`src/rtl/fix_field_tokenizer.sv`:
```
// fix_field_tokenizer: front-end of the FIX parser.
// Splits the raw byte stream into <tag>=<value><SOH> fields, decodes the ASCII
// tag into a binary number and streams value bytes with a last-beat marker.
// A one-byte hold register gives the lookahead needed to mark the last beat.
// Malformed fields raise err_o and the parser resynchronises on the next SOH.
// Optional feature: define FIX_CHECKSUM_EN to compute the FIX body checksum
// (sum mod 256), reported alongside tag 10.
module fix_field_tokenizer #(
  parameter int TAG_W          = 16,
  parameter int MAX_TAG_DIGITS = 5,
  parameter int VAL_MAX        = 64
) (
  input  logic             clk,
  input  logic             rst,
  input  logic [7:0]       data_i,
  input  logic             valid_i,
  output logic             ready_o,
  output logic [TAG_W-1:0] tag_o,
  output logic             tag_valid_o,
  output logic [7:0]       val_data_o,
  output logic             val_valid_o,
  output logic             val_last_o,
  input  logic             val_ready_i,
  output logic             err_o,
  output logic [1:0]       err_code_o,
  output logic [7:0]       cksum_o,
  output logic             cksum_valid_o
);

  localparam int DCNT_W = $clog2(MAX_TAG_DIGITS + 1);
  localparam int VCNT_W = $clog2(VAL_MAX + 1);

  localparam logic [7:0] CH_SOH = 8'h01;
  localparam logic [7:0] CH_EQ  = 8'h3D;

  localparam logic [1:0] E_CHAR = 2'd1;
  localparam logic [1:0] E_LONG = 2'd2;
  localparam logic [1:0] E_LEN  = 2'd3;

  typedef enum logic [1:0] {S_TAG, S_VALUE, S_SKIP} state_e;

  state_e              state_q, state_d;
  logic [TAG_W-1:0]    acc_q, acc_d;
  logic [DCNT_W-1:0]   dcnt_q, dcnt_d;
  logic [VCNT_W-1:0]   vcnt_q, vcnt_d;
  logic [7:0]          hold_q, hold_d;
  logic                hold_vld_q, hold_vld_d;
  logic [1:0]          err_code_q, err_code_d;
  logic [TAG_W-1:0]    tag_q;
  logic                tag_vld_q;
  logic                err_q;
  logic [7:0]          slot_data_q;
  logic                slot_vld_q;
  logic                slot_last_q;

  logic accept;
  logic is_digit, is_soh, is_eq;
  logic tag_fire, err_fire, load_slot, load_last;

  // Only the VALUE state can be blocked, and only by a full, unconsumed slot.
  // Held low while in reset so every output reads 0 until release.
  assign ready_o = rst & ((state_q != S_VALUE) | ~slot_vld_q | val_ready_i);
  assign accept  = valid_i & ready_o;

  assign is_digit = (data_i >= 8'h30) && (data_i <= 8'h39);
  assign is_soh   = (data_i == CH_SOH);
  assign is_eq    = (data_i == CH_EQ);

  // Next-state decode of the field parser for the byte being accepted.
  always_comb begin
    state_d    = state_q;
    acc_d      = acc_q;
    dcnt_d     = dcnt_q;
    vcnt_d     = vcnt_q;
    hold_d     = hold_q;
    hold_vld_d = hold_vld_q;
    err_code_d = err_code_q;
    tag_fire   = 1'b0;
    err_fire   = 1'b0;
    load_slot  = 1'b0;
    load_last  = 1'b0;
    if (accept) begin
      unique case (state_q)
        S_TAG: begin
          if (is_digit) begin
            if (dcnt_q == DCNT_W'(MAX_TAG_DIGITS)) begin
              err_fire   = 1'b1;
              err_code_d = E_LONG;
              state_d    = S_SKIP;
            end else begin
              // ASCII digits carry their value in the low nibble.
              acc_d  = acc_q * TAG_W'(10) + TAG_W'(data_i[3:0]);
              dcnt_d = dcnt_q + DCNT_W'(1);
            end
          end else if (is_eq && (dcnt_q != '0)) begin
            tag_fire   = 1'b1;
            state_d    = S_VALUE;
            acc_d      = '0;
            dcnt_d     = '0;
            vcnt_d     = '0;
            hold_vld_d = 1'b0;
          end else if (is_soh) begin
            // Bare SOH is an empty field; digits then SOH lacks the '='.
            if (dcnt_q != '0) begin
              err_fire   = 1'b1;
              err_code_d = E_CHAR;
            end
          end else begin
            err_fire   = 1'b1;
            err_code_d = E_CHAR;
            state_d    = S_SKIP;
          end
        end
        S_VALUE: begin
          if (!is_soh) begin
            if (vcnt_q == VCNT_W'(VAL_MAX)) begin
              err_fire   = 1'b1;
              err_code_d = E_LEN;
              state_d    = S_SKIP;
            end else begin
              load_slot  = hold_vld_q;
              hold_d     = data_i;
              hold_vld_d = 1'b1;
              vcnt_d     = vcnt_q + VCNT_W'(1);
            end
          end else begin
            if (hold_vld_q) begin
              load_slot = 1'b1;
              load_last = 1'b1;
            end else begin
              err_fire   = 1'b1;
              err_code_d = E_LEN;
            end
            state_d    = S_TAG;
            vcnt_d     = '0;
            hold_vld_d = 1'b0;
          end
        end
        S_SKIP: begin
          if (is_soh) begin
            state_d = S_TAG;
            acc_d   = '0;
            dcnt_d  = '0;
          end
        end
        default: state_d = S_TAG;
      endcase
      // Any error abandons the field's partial state.
      if (err_fire) begin
        acc_d      = '0;
        dcnt_d     = '0;
        vcnt_d     = '0;
        hold_vld_d = 1'b0;
      end
    end
  end

  // Parser state, tag/error registers.
  always_ff @(posedge clk or negedge rst) begin
    if (!rst) begin
      state_q    <= S_TAG;
      acc_q      <= '0;
      dcnt_q     <= '0;
      vcnt_q     <= '0;
      hold_q     <= '0;
      hold_vld_q <= 1'b0;
      err_code_q <= '0;
      err_q      <= 1'b0;
      tag_q      <= '0;
      tag_vld_q  <= 1'b0;
    end else begin
      state_q    <= state_d;
      acc_q      <= acc_d;
      dcnt_q     <= dcnt_d;
      vcnt_q     <= vcnt_d;
      hold_q     <= hold_d;
      hold_vld_q <= hold_vld_d;
      err_code_q <= err_code_d;
      err_q      <= err_fire;
      tag_vld_q  <= tag_fire;
      if (tag_fire) tag_q <= acc_q;
    end
  end

  // Output slot: loaded from hold, held until downstream takes it.
  always_ff @(posedge clk or negedge rst) begin
    if (!rst) begin
      slot_data_q <= '0;
      slot_vld_q  <= 1'b0;
      slot_last_q <= 1'b0;
    end else if (load_slot) begin
      slot_data_q <= hold_q;
      slot_last_q <= load_last;
      slot_vld_q  <= 1'b1;
    end else if (val_ready_i) begin
      slot_vld_q  <= 1'b0;
    end
  end

  assign tag_o       = tag_q;
  assign tag_valid_o = tag_vld_q;
  assign val_data_o  = slot_data_q;
  assign val_valid_o = slot_vld_q;
  assign val_last_o  = slot_last_q;
  assign err_o       = err_q;
  assign err_code_o  = err_code_q;

`ifdef FIX_CHECKSUM_EN
  logic [7:0] sum_q;
  logic [7:0] ck_q;
  logic       ck_vld_q;
  logic       t10_q;
  logic       is_t10;

  assign is_t10 = (acc_q == TAG_W'(10));

  // Running body sum; snapshot at tag 10, restart when its field closes.
  always_ff @(posedge clk or negedge rst) begin
    if (!rst) begin
      sum_q    <= '0;
      ck_q     <= '0;
      ck_vld_q <= 1'b0;
      t10_q    <= 1'b0;
    end else begin
      ck_vld_q <= 1'b0;
      if (accept) begin
        if (t10_q && (err_fire || ((state_q == S_VALUE) && is_soh))) begin
          sum_q <= '0;
          t10_q <= 1'b0;
        end else begin
          sum_q <= sum_q + data_i;
        end
        // 8'h9E backs out the "10=" just summed.
        if (tag_fire && is_t10) begin
          ck_q     <= sum_q + data_i - 8'h9E;
          ck_vld_q <= 1'b1;
          t10_q    <= 1'b1;
        end
      end
    end
  end

  assign cksum_o       = ck_q;
  assign cksum_valid_o = ck_vld_q;
`else
  assign cksum_o       = 8'h00;
  assign cksum_valid_o = 1'b0;
`endif

endmodule
```
`config.mk`:
```
export PLATFORM = ihp-sg13g2
export DESIGN_NAME = fix_field_tokenizer
export DESIGN_NICKNAME = d
export VERILOG_FILES = /design/src/rtl/fix_field_tokenizer.sv
export SDC_FILE = /design/constraint.sdc
export NUM_CORES = 1
export LEC_CHECK = 0
export ABC_AREA = 1
export BUFFER_PORTS_ARGS = -buffer_cell sg13g2_buf_2
export CORE_ASPECT_RATIO = 0.5
export CORE_MARGIN = 22
export CORE_UTILIZATION = 25
export CTS_BUF_LIST = sg13g2_buf_4
export CTS_CLUSTER_SIZE = 4
export DETAILED_ROUTE_END_ITERATION = 7
export PLACE_DENSITY = 0.43
export SYNTH_ARGS = -nofsm -noshare
export SYNTH_HDL_FRONTEND = slang
export SYNTH_SLANG_ARGS = --single-unit
```
`constraint.sdc`:
```
create_clock -name clk -period 3.65 [get_ports clk]
set_input_delay 0.5475 -clock clk [delete_from_list [all_inputs] [get_ports clk]]
set_output_delay 0.5475 -clock clk [all_outputs]
set_load 0.03 [all_outputs]
```
==> metrics.md, run 1 <==
| Metric | Value |
|---|---|
| RSZ-0062 raised after global routing | `false` |
| Sequential area share after synthesis | `0.484` |
| Max Clk Rate | `457 MHz` |
| TritonCTS Buffers | `17` |
| DR vias | `2943` |
| Worst setup EP type | `flip-flop` |
| Depth of the CTS H-tree | `4` |
| Failing checks | `fanout limit` |
| Initial Util | `0.257` |
| Worst Path Max Fanout | `8` |
| Outcome | `finished with violations` |
| GPL Wtd Cong | `0.472` |
| Warnings from Yosys | `1` |
| Top FF cell, synth | `dfrbpq_1` |
| Max-slew violation count | `0` |
| WP data arrival | `2.35 ns` |
| Die area | `44400 um^2` |
| Area growth, synth to finish | `10.2%` |
| Area share of the largest cell type after synthesis | `0.484` |
| DR vias/cell | `5.56` |
| Number of routed nets with antenna violations | `0` |
| DRT Pass-1 Iters | `4` |
| Pins over their fanout limit | `1` |
| Post-route setup TNS | `0 ns` |
| Worst r2r dst | `acc_q[14]$_DFFE_PN0P_` |
| WHS Endpoint | `tag_o[9]$_DFFE_PN0P_` |
| Fill cells | `1840` |
| Root buffer cell | `buf_4` |
| Dpl hpwl | `10300 um` |
| Worst Tran Pin Value | `0.418 ns` |
| Io pins | `52` |
| Clk sinks | `67` |
| Hold Crit Start | `tag_o[9]$_DFFE_PN0P_` |
| Hold Crit Class | `reg2reg` |
| Post-route minimum period | `2.19 ns` |
| Drt wl/cell | `24.9 um` |
| Site row count | `30` |
| Setup Buffers After CTS | `0` |
| CP Data Required Time | `3.81 ns` |
| Crit start category | `primary input` |
| Initial antenna violation count | `0` |
| Number of gates resized after CTS | `0` |
| Die X | `277 um` |
| Avg Cell Area, Syn | `15.0 um^2` |
| Pwr Total | `0.00206 W` |
| Final nets | `530` |
| Overflow left after global routing | `0` |
| Setup Viol. Count Final | `0` |
| Ant diodes | `0` |
| CP Class | `in2reg` |
| TAP cells | `0` |
| Die height | `160 um` |
| Max VDD drop | `4340 uV` |
| Layout Cells excl Fill | `529` |
| GR Util Metal2 | `0.104` |
| #FFs+latches synth | `67` |
| Reg2Reg Setup Slack | `1.62 ns` |
| Core area | `26400 um^2` |
| Worst R2R Path Depth | `12` |
| Fin Hold WS | `0.289 ns` |
| Max clock buf depth | `2` |
| CP cell instances | `buf_2, inv_1, nand3_1, nor4_2, inv_1, nand2_1, nand3b_1, nand3_1, nor2_1, nor2_2, nand2_2, inv_1, buf_1, nand3_1, o21ai_1` |
| First-pass GRT wire length | `20700 um` |
| Gr busiest metal | `Metal2` |
| PD cells | `275 nW/um^2` |
| Max cap viols | `0` |
| Clk_skew | `0.00890 ns` |
| Share of layout cells above drive strength 1 | `0.153` |
| I/O Buffers | `42` |
| Hold Crit Depth | `2` |
| Final Hold Viols | `0` |
| CTS tree | `done` |
| Mapped Cells | `453` |
| CP max stage delay | `0.22 ns` |
| Final wirelength | `13200 um` |
| Slowest CP cell | `nor4_2` |
| DRC | `0` |
| Netlist cell types | `30` |
| Clock Latency Late Sink | `0.29 ns` |
| Slew margin rel. | `0.833` |
| Worst-path clk slew | `0.04 ns` |
| Reg-to-Reg Start | `dcnt_q[0]$_DFFE_PN0P_` |
| Metal4 GRT Util | `0` |
| Largest net degree at the start of global routing | `17` |
| Critical path buffer and inverter count | `5` |
| Synth area leaders | `dfrbpq_1 (48%), nand2_1 (9.0%), o21ai_1 (6.6%)` |
| Cell count after placement | `499` |
| Metal3 Usage GRT | `0.0642` |
| Hold_buf cts | `0` |
| Cell Area, Synth | `6780 um^2` |
| Leak pwr | `1200 nW` |
| Tot GR Track Use | `0.0409` |
| Crit-path leading delay family | `simple AND/OR/NAND/NOR gates` |
| Number of global-route vias before repair | `3139` |
| Final worst path period share | `0.600` |
| Yosys top cell by area | `dfrbpq_1` |
| DR iter-0 viols | `120` |
-- how the worst max path moves through the flow --
| stage | from | cells after the start | slack, ns | to |
|---|---|---|---|---|
| 3_3_place_gp | data_i[2] | 15 | 1.22 | acc_q[14]$_DFFE_PN0P_ |
| 4_1_cts | data_i[2] | 15 | 1.46 | acc_q[14]$_DFFE_PN0P_ |
| 5_1_grt | data_i[2] | 15 | 1.29 | acc_q[11]$_DFFE_PN0P_ |
| 6_report | data_i[2] | 15 | 1.46 | acc_q[14]$_DFFE_PN0P_ |
| 3_5_place_dp | data_i[2] | 15 | 1.15 | acc_q[14]$_DFFE_PN0P_ |
| 2_1_floorplan | data_i[2] | 19 | 1.75 | acc_q[15]$_DFFE_PN0P_ |
-- cells by family after synthesis --
| group | synth area share |
|---|---|
| muxes | 0.0428 |
| DFF | 0.484 |
| buffers and inverters | 0.0744 |
| other | 0.00107 |
| AOI/OAI and AO/OA | 0.0907 |
| xor gates and xnor gates | 0.0749 |
| and+or+nand+nor | 0.232 |
-- state kept, by name, summed over array words and instances, names as in the netlist, 2 cells and up --
register and flops:
acc_q 16, vcnt_q 7, val_data_o 8, err_code_o 2, tag_o 16, state_q 2, dcnt_q 3, hold_q 8
-- Yosys cell counts, types with 2 or more instances --
master    count
nor2_1       30
xnor2_1      22
nand4_1       3
nor3_1        8
nor2_2        8
buf_1        18
nand2_1      84
nand2_2       7
a21oi_1      16
dfrbpq_1     67
buf_4         2
mux2_1       16
o21ai_1      49
nand3_1      27
nor2b_1       7
nand2b_2      3
inv_2         2
inv_1        53
buf_2         2
or2_1         2
nand2b_1      6
xor2_1       13
-- power by group --
| part | total [W] | switching (W) | internal (W) |
|---|---|---|---|
| Clock | 0.000377 | 0.000196 | 0.000180 |
| Combinational | 0.000407 | 0.000253 | 0.000154 |
| Sequential | 0.00127 | 0.0000625 | 0.00121 |
| Total | 0.00206 | 0.000512 | 0.00155 |
-- per-stage QoR --
| step | area (um^2) | utilization | worst slack (ns) |
|---|---|---|---|
| final | 7480 | 0.283 | 1.46 |
| after global routing | 7480 | 0.283 | 1.29 |
| after CTS | 7480 | 0.283 | 1.46 |
| after detailed placement | 7160 | 0.271 | 1.15 |
| after global placement | 7160 | 0.271 | 1.22 |
| after floorplan | 6840 | - | 1.75 |
-- area by class of cell --
type | count | area [um^2] | share of cell area
clock inverters | 13 | 70.8 | 0.00946
inverters | 55 | 303 | 0.0405
tie cells | 9 | 65.3 | 0.00874
clock buffers | 17 | 247 | 0.0330
flip-flops and latches | 67 | 3280 | 0.439
repair buffers | 61 | 519 | 0.0694
multi-input cells | 307 | 2990 | 0.400
-- worst reg2reg max path, stage by stage (launching register included) --
cell and delay, ns:
dfrbpq_1 0.22, nor3_1 0.17, nor3_1 0.10, nor3_1 0.26, nand3_1 0.16, nand3_1 0.10
nor2_1 0.07, nor2_2 0.14, nand2_2 0.17, inv_1 0.14, buf_1 0.20, nand3_1 0.12
o21ai_1 0.05
-- layout by cell type (no fill, tap or decap), types with 16 or more instances in the layout --
master and n:
nand2_1 84, dfrbpq_1 67, inv_1 66, o21ai_1 49, buf_2 42, nor2_1 30, nand3_1 27, xnor2_1 22
buf_1 19, buf_4 17, a21oi_1 16, mux2_1 16
-- metal layers --
layer	share of wire	routed length [um]
Metal2	0.58	7620
Metal4	0.0068	89
Metal3	0.41	5460
Metal5	0	0
Power figures use the tool's default switching activity.
==> run 2: changes to the inputs <==
clock period = 2.2 ns   (was 3.65 ns; I/O delays follow)
==> metrics.md, run 2 (synthesis results as in run 1) <==
| Metric | Value |
|---|---|
| Clk sinks | `67 (unchanged)` |
| Ant diodes | `0 (unchanged)` |
| Max-slew violation count | `0 (unchanged)` |
| CP Data Required Time | `2.38 ns (-1.43 ns)` |
| Worst Path Max Fanout | `6 (-2)` |
| Clock Latency Late Sink | `0.29 ns (about the same)` |
| DR iter-0 viols | `158 (+32%)` |
| Failing checks | `fanout limit` |
| DR vias/cell | `5.56 (-0.13%)` |
| Largest net degree at the start of global routing | `17 (unchanged)` |
| Overflow left after global routing | `0 (unchanged)` |
| Core area | `26400 um^2 (unchanged)` |
| Die area | `44400 um^2 (unchanged)` |
| Post-route setup TNS | `0 ns (unchanged)` |
| Area occupied by multi-input gates | `2990 um^2 (unchanged)` |
| Leak pwr | `1200 nW (-0.34%)` |
| Number of routed nets with antenna violations | `0 (unchanged)` |
| Final wirelength | `13300 um (+0.62%)` |
| Most common cell after layout, fill and taps aside | `nand2_1` |
| TAP cells | `0 (unchanged)` |
| Setup Viol. Count Final | `0 (unchanged)` |
| Register area | `3280 um^2 (unchanged)` |
| Crit start category | `flip-flop` |
| RSZ-0062 raised after global routing | `false` |
| Share of layout cells above drive strength 1 | `0.153 (about the same)` |
| Final worst path period share | `0.842` |
| DRC | `0 (unchanged)` |
| Worst-path clk slew | `0.05 ns (about the same)` |
| Slew margin rel. | `0.891 (+0.0576)` |
| Die X | `277 um (unchanged)` |
| Crit. Startpoint | `acc_q[0]$_DFFE_PN0P_` |
| CTS tree | `done` |
| Site row count | `30 (unchanged)` |
| TritonCTS Buffers | `17 (unchanged)` |
| PD cells | `452 nW/um^2 (+64%)` |
| Dpl hpwl | `10500 um (+2.8%)` |
| I/O Buffers | `42 (unchanged)` |
| Post-route minimum period | `1.85 ns` |
| Most frequent cells in the layout | `nand2_1 (84), dfrbpq_1 (67), inv_1 (66), o21ai_1 (49), buf_2 (42)` |
| Hold Crit Class | `in2reg` |
| Final nets | `537 (+1.3%)` |
| Max clock buf depth | `2 (unchanged)` |
| Reg-to-Reg Start | `acc_q[0]$_DFFE_PN0P_` |
| CP Class | `reg2reg` |
| Placed Area | `7230 um^2 (+0.94%)` |
| Max VDD drop | `11200 uV (+160%)` |
| Area growth, synth to finish | `11.2%` |
| Fin area | `7540 um^2 (+0.90%)` |
| Die height | `160 um (unchanged)` |
| Initial Util | `0.257 (unchanged)` |
| Worst setup EP type | `flip-flop` |
| Root buffer cell | `buf_4` |
| Io pins | `52 (unchanged)` |
| Reg2Reg Setup Slack | `0.35 ns (-1.27 ns)` |
| Max Clk Rate | `540 MHz` |
| Outcome | `finished with violations` |
| Setup Buffers After CTS | `0 (unchanged)` |
| Worst R2R Path Depth | `18 (+6)` |
| WP data arrival | `2.03 ns (-0.32 ns)` |
| Worst Tran Pin Value | `0.274 ns (-0.144 ns)` |
| Initial antenna violation count | `0 (unchanged)` |
| Worst r2r dst | `acc_q[15]$_DFFE_PN0P_` |
| Tot GR Track Use | `0.0412 (+0.000301)` |
| Number of gates resized after CTS | `0 (unchanged)` |
| Max cap viols | `0 (unchanged)` |
| First-pass GRT wire length | `20700 um (+0.28%)` |
| Pins over their fanout limit | `1 (unchanged)` |
| Final Hold Viols | `0 (unchanged)` |
| Fill cells | `1833 (-0.38%)` |
| GPL Wtd Cong | `0.472 (about the same)` |
| DRT Pass-1 Iters | `4 (unchanged)` |
| Setup crit end | `acc_q[15]$_DFFE_PN0P_` |
| Depth of the CTS H-tree | `4 (unchanged)` |
| Drt wl/cell | `24.7 um (-0.69%)` |
| DR vias | `2978 (+1.2%)` |
| Final design utilization | `0.286 (+0.00254)` |
| Number of global-route vias before repair | `3177 (+1.2%)` |
| Hold_buf cts | `0 (unchanged)` |
| Clk_skew | `0.00958 ns (+0.000673 ns)` |
run 2: cell count changes in the layout (fill, tap and decap cells not counted), sizes merged:
cell and change:
buf +7
run 2: metal layers:
| layer | GRT usage | vias up | wire length, um |
|---|---|---|---|
| Metal1 | - | 1646 | - |
| Metal2 | 0.101 | 1320 | 7550 |
| Metal3 | 0.0675 | 12 | 5650 |
| Metal5 | 0 | - | 0 |
| Metal4 | 0 | 0 | 52 |
run 2: critical path, stage by stage, from the launching register on:
cell and delay, ns:
dfrbpq_1 0.28, nand2_2 0.10, o21ai_1 0.18, nand3_1 0.11, nand2_1 0.08, nand2_1 0.06
nand2_1 0.06, nand3_1 0.08, nand2_1 0.08, nand3_1 0.09, nand2_1 0.08, nand2_1 0.06
nand2_1 0.05, nand3_1 0.15, nand2_1 0.09, nand2_2 0.07, nand2_2 0.03, nand3_1 0.08
nand2_1 0.04
run 2: metrics by stage:
step | hold WS [ns] | setup slack (ns) | instances | total power [W]
after global routing | 0.207 | 0.0780 | 536 | 0.00359
after detailed placement | 0.281 | 0.0998 | 506 | 0.00282
after floorplan | 0.268 | 0.515 | 461 | 0.00259
after global placement | 0.281 | 0.120 | 506 | 0.00284
final | 0.243 | 0.348 | 536 | 0.00341
after CTS | 0.226 | 0.328 | 536 | 0.00345
run 2: area by class of cell:
| type | instances | share of cell area |
|---|---|---|
| multi-input combinational | 307 | 0.396 |
| sequential | 67 | 0.435 |
| clock buffer | 17 | 0.0327 |
| tie | 9 | 0.00866 |
| clock inverter | 13 | 0.00938 |
| timing repair buffer | 68 | 0.0777 |
| inverter | 55 | 0.0402 |
run 2: worst min-delay path by stage:
stage	slack, ns	endpoint	cells after the start	startpoint
after floorplan	0.27	hold_q[0]$_DFFE_PN0P_	2	hold_q[0]$_DFFE_PN0P_
after global placement	0.28	err_code_o[1]$_DFFE_PN0P_	2	err_code_o[1]$_DFFE_PN0P_
after detailed placement	0.28	hold_q[4]$_DFFE_PN0P_	2	hold_q[4]$_DFFE_PN0P_
after CTS	0.23	hold_q[7]$_DFFE_PN0P_	2	data_i[7]
after global routing	0.21	hold_q[7]$_DFFE_PN0P_	2	data_i[7]
final	0.24	hold_q[7]$_DFFE_PN0P_	2	data_i[7]
run 2: power breakdown:
part	internal, W	switching (W)
sequential	0.00201	0.000103
clock	0.000299	0.000319
combinational	0.000256	0.000422
total	0.00257	0.000844
==> run 3: changes to the inputs <==
clock period = 1.8 ns   (was 2.2 ns; I/O delays follow)
==> metrics.md, run 3 (synthesis results as in run 1) <==
| Metric | Value |
|---|---|
| Psw | `0.00104 W (+24%)` |
| Root buffer cell | `buf_4` |
| Metal2 wire length | `7590 um (+0.50%)` |
| Initial antenna violation count | `0 (unchanged)` |
| Dpl hpwl | `10500 um (-0.82%)` |
| Place WS | `-0.0570 ns (-0.157 ns)` |
| Share of layout cells above drive strength 1 | `0.187 (+0.0343)` |
| Final design utilization | `0.302 (+0.0160)` |
| Die height | `160 um (unchanged)` |
| Die X | `277 um (unchanged)` |
| Crit-path leading delay family | `simple AND/OR/NAND/NOR gates` |
| GPL Wtd Cong | `0.478 (+1.2%)` |
| Worst setup EP type | `flip-flop` |
| CP max stage delay | `0.21 ns (-0.07 ns)` |
| Crit start category | `flip-flop` |
| Die area | `44400 um^2 (unchanged)` |
| Outcome | `finished with violations` |
| Depth of the CTS H-tree | `4 (unchanged)` |
| Fill cells | `1807 (-1.4%)` |
| Failing checks | `fanout limit` |
| DR iter-0 viols | `80 (-49%)` |
| Switch share | `0.247 (-0.000505)` |
| Max-slew violation count | `0 (unchanged)` |
| CP cell instances | `buf_1, xnor2_1, xnor2_1, a21oi_2, nor2_2, nand2_2, nor2_2, nand2b_2, nor2_2, nand2b_2, nor2_2, nand2b_2, nor2_2, nand2_2, buf_1, nand3_1, nand3_1, o21ai_1` |
| Setup Viol. Count Final | `0 (unchanged)` |
| Metal4 WL | `33 um (-37%)` |
| Leak pwr | `1170 nW (-1.7%)` |
| DR vias/cell | `5.29 (-4.9%)` |
| Final WS setup | `0.0990 ns (-0.249 ns)` |
| DRC | `0 (unchanged)` |
| Final Hold Viols | `0 (unchanged)` |
| Max clock buf depth | `2 (unchanged)` |
| TritonCTS Buffers | `17 (unchanged)` |
| Overflow left after global routing | `0 (unchanged)` |
| Io pins | `52 (unchanged)` |
| CTS tree | `done` |
| Tot GR Track Use | `0.0414 (+0.000279)` |
| Comb pwr share | `0.208 (+0.009)` |
| Max cap viols | `0 (unchanged)` |
| Most frequent cells in the layout | `nand2_1 (74), inv_1 (66), buf_1 (62), dfrbpq_1 (60)` |
| Metal3 Wirelength | `5800 um (+2.8%)` |
| First-pass GRT wire length | `20900 um (+0.83%)` |
| PD cells | `530 nW/um^2 (+17%)` |
| Post-route setup TNS | `0 ns (unchanged)` |
| Worst Path Max Fanout | `4 (-2)` |
| Critical path buffer and inverter count | `2 (+2)` |
| Most common cell after layout, fill and taps aside | `nand2_1` |
| Worst-path clk slew | `0.04 ns (about the same)` |
| Core area | `26400 um^2 (unchanged)` |
| Drt wl/cell | `23.1 um (-6.7%)` |
| Final nets | `583 (+8.6%)` |
| DR vias | `3076 (+3.3%)` |
| Area growth, synth to finish | `17.4%` |
| Final worst path period share | `0.945 (+0.103)` |
| Ant diodes | `0 (unchanged)` |
| Top sig layer | `Metal4` |
| CP Class | `reg2reg` |
| Max VDD drop | `6770 uV (-39%)` |
| Clk sinks | `67 (unchanged)` |
| Number of global-route vias before repair | `3287 (+3.5%)` |
| Int Power | `0.00318 W (+24%)` |
| Reg power frac | `0.610 (-0.010)` |
| Max Clk Rate | `588 MHz (+8.9%)` |
| Clk_skew | `0.00939 ns (-0.000181 ns)` |
| Number of routed nets with antenna violations | `0 (unchanged)` |
| Slowest CP cell | `dfrbpq_2` |
| I/O Buffers | `42 (unchanged)` |
| Worst Tran Pin Value | `0.284 ns (+0.0102 ns)` |
| Clock Latency Late Sink | `0.29 ns (about the same)` |
| Pins over their fanout limit | `1 (unchanged)` |
| Slew margin rel. | `0.887 (-0.00406)` |
| Pwr Total | `0.00422 W (+24%)` |
| Hold Crit Class | `in2reg` |
| Post-route minimum period | `1.70 ns (-0.151 ns)` |
| RSZ-0062 raised after global routing | `true` |
| Final wirelength | `13400 um (+1.3%)` |
| Clk pwr share | `0.182 (about the same)` |
| Hold_buf cts | `0 (unchanged)` |
| WP data arrival | `1.87 ns (-0.16 ns)` |
| CP Data Required Time | `1.96 ns (-0.42 ns)` |
| TAP cells | `0 (unchanged)` |
| Initial Util | `0.257 (unchanged)` |
| Site row count | `30 (unchanged)` |
| Largest net degree at the start of global routing | `17 (unchanged)` |
| DRT Pass-1 Iters | `4 (unchanged)` |
| Most used cell, CP | `nor2_2` |
| Fin Hold WS | `0.183 ns (-0.0599 ns)` |
-- run 3: cell types whose count changed in the layout (fill, tap and decap cells not counted), sizes merged --
cell	change
buf	+46
-- run 3: timing repair --
item / 4_1_cts / 5_1_grt
setup buffers: 0 / 9
gates resized for setup: 0 / 18
endpoints found under the setup margin: 0 / 12
-- run 3: path summary, 6_finish.rpt --
check,startpoint,endpoint,depth (start not counted),slack [ns]
setup / recovery,acc_q[0]$_DFFE_PN0P_,acc_q[14]$_DFFE_PN0P_,18,0.1
hold / removal,data_i[7],hold_q[7]$_DFFE_PN0P_,2,0.18
setup reg to reg,acc_q[0]$_DFFE_PN0P_,acc_q[14]$_DFFE_PN0P_,18,0.1
hold reg to reg,tag_o[9]$_DFFE_PN0P_,tag_o[9]$_DFFE_PN0P_,2,0.29
max in group asynchronous,rst,acc_q[12]$_DFFE_PN0P_,4,0.82
min in group asynchronous,rst,hold_q[2]$_DFFE_PN0P_,1,0.19
-- run 3: stage by stage --
stage               cells  instance area (um^2)
floorplan             461                  6840
global placement      543                  7530
detailed placement    543                  7530
CTS                   573                  7850
global route          582                  7970
finish                582                  7970
-- run 3: metal layers --
| layer | global-route usage | vias to the layer above |
|---|---|---|
| Metal5 | 0 | - |
| Metal3 | 0.0684 | 14 |
| Metal2 | 0.101 | 1335 |
| Metal1 | - | 1727 |
| Metal4 | 0 | 0 |
-- run 3: power by group through the flow --
stage	Sequential [W]	Combinational, W	Clock, W
2_1_floorplan	0.00269	0.000482	0
3_3_place_gp	0.00261	0.000891	0
3_5_place_dp	0.00261	0.000880	0
4_1_cts	0.00258	0.000888	0.000808
5_1_grt	0.00260	0.000983	0.000877
6_report	0.00258	0.000878	0.000770
-- run 3: worst reg2reg max path: stages (launching register included) --
cell and delay, ns:
dfrbpq_2 0.21, buf_1 0.08, xnor2_1 0.10, xnor2_1 0.15
a21oi_2 0.11, nor2_2 0.09, nand2_2 0.07, nor2_2 0.06
nand2b_2 0.06, nor2_2 0.07, nand2b_2 0.06, nor2_2 0.07
nand2b_2 0.06, nor2_2 0.07, nand2_2 0.08, buf_1 0.08
nand3_1 0.03, nand3_1 0.08, o21ai_1 0.05
-- run 3: layout make-up --
type                    count  area [um^2]  share of cell area
inverters                  55          303              0.0380
multi-input cells         307         3030               0.380
repair buffers            114          956               0.120
clock inverters            13         70.8             0.00888
flip-flops and latches     67         3290               0.414
clock buffers              17          247              0.0310
tie cells                   9         65.3             0.00820
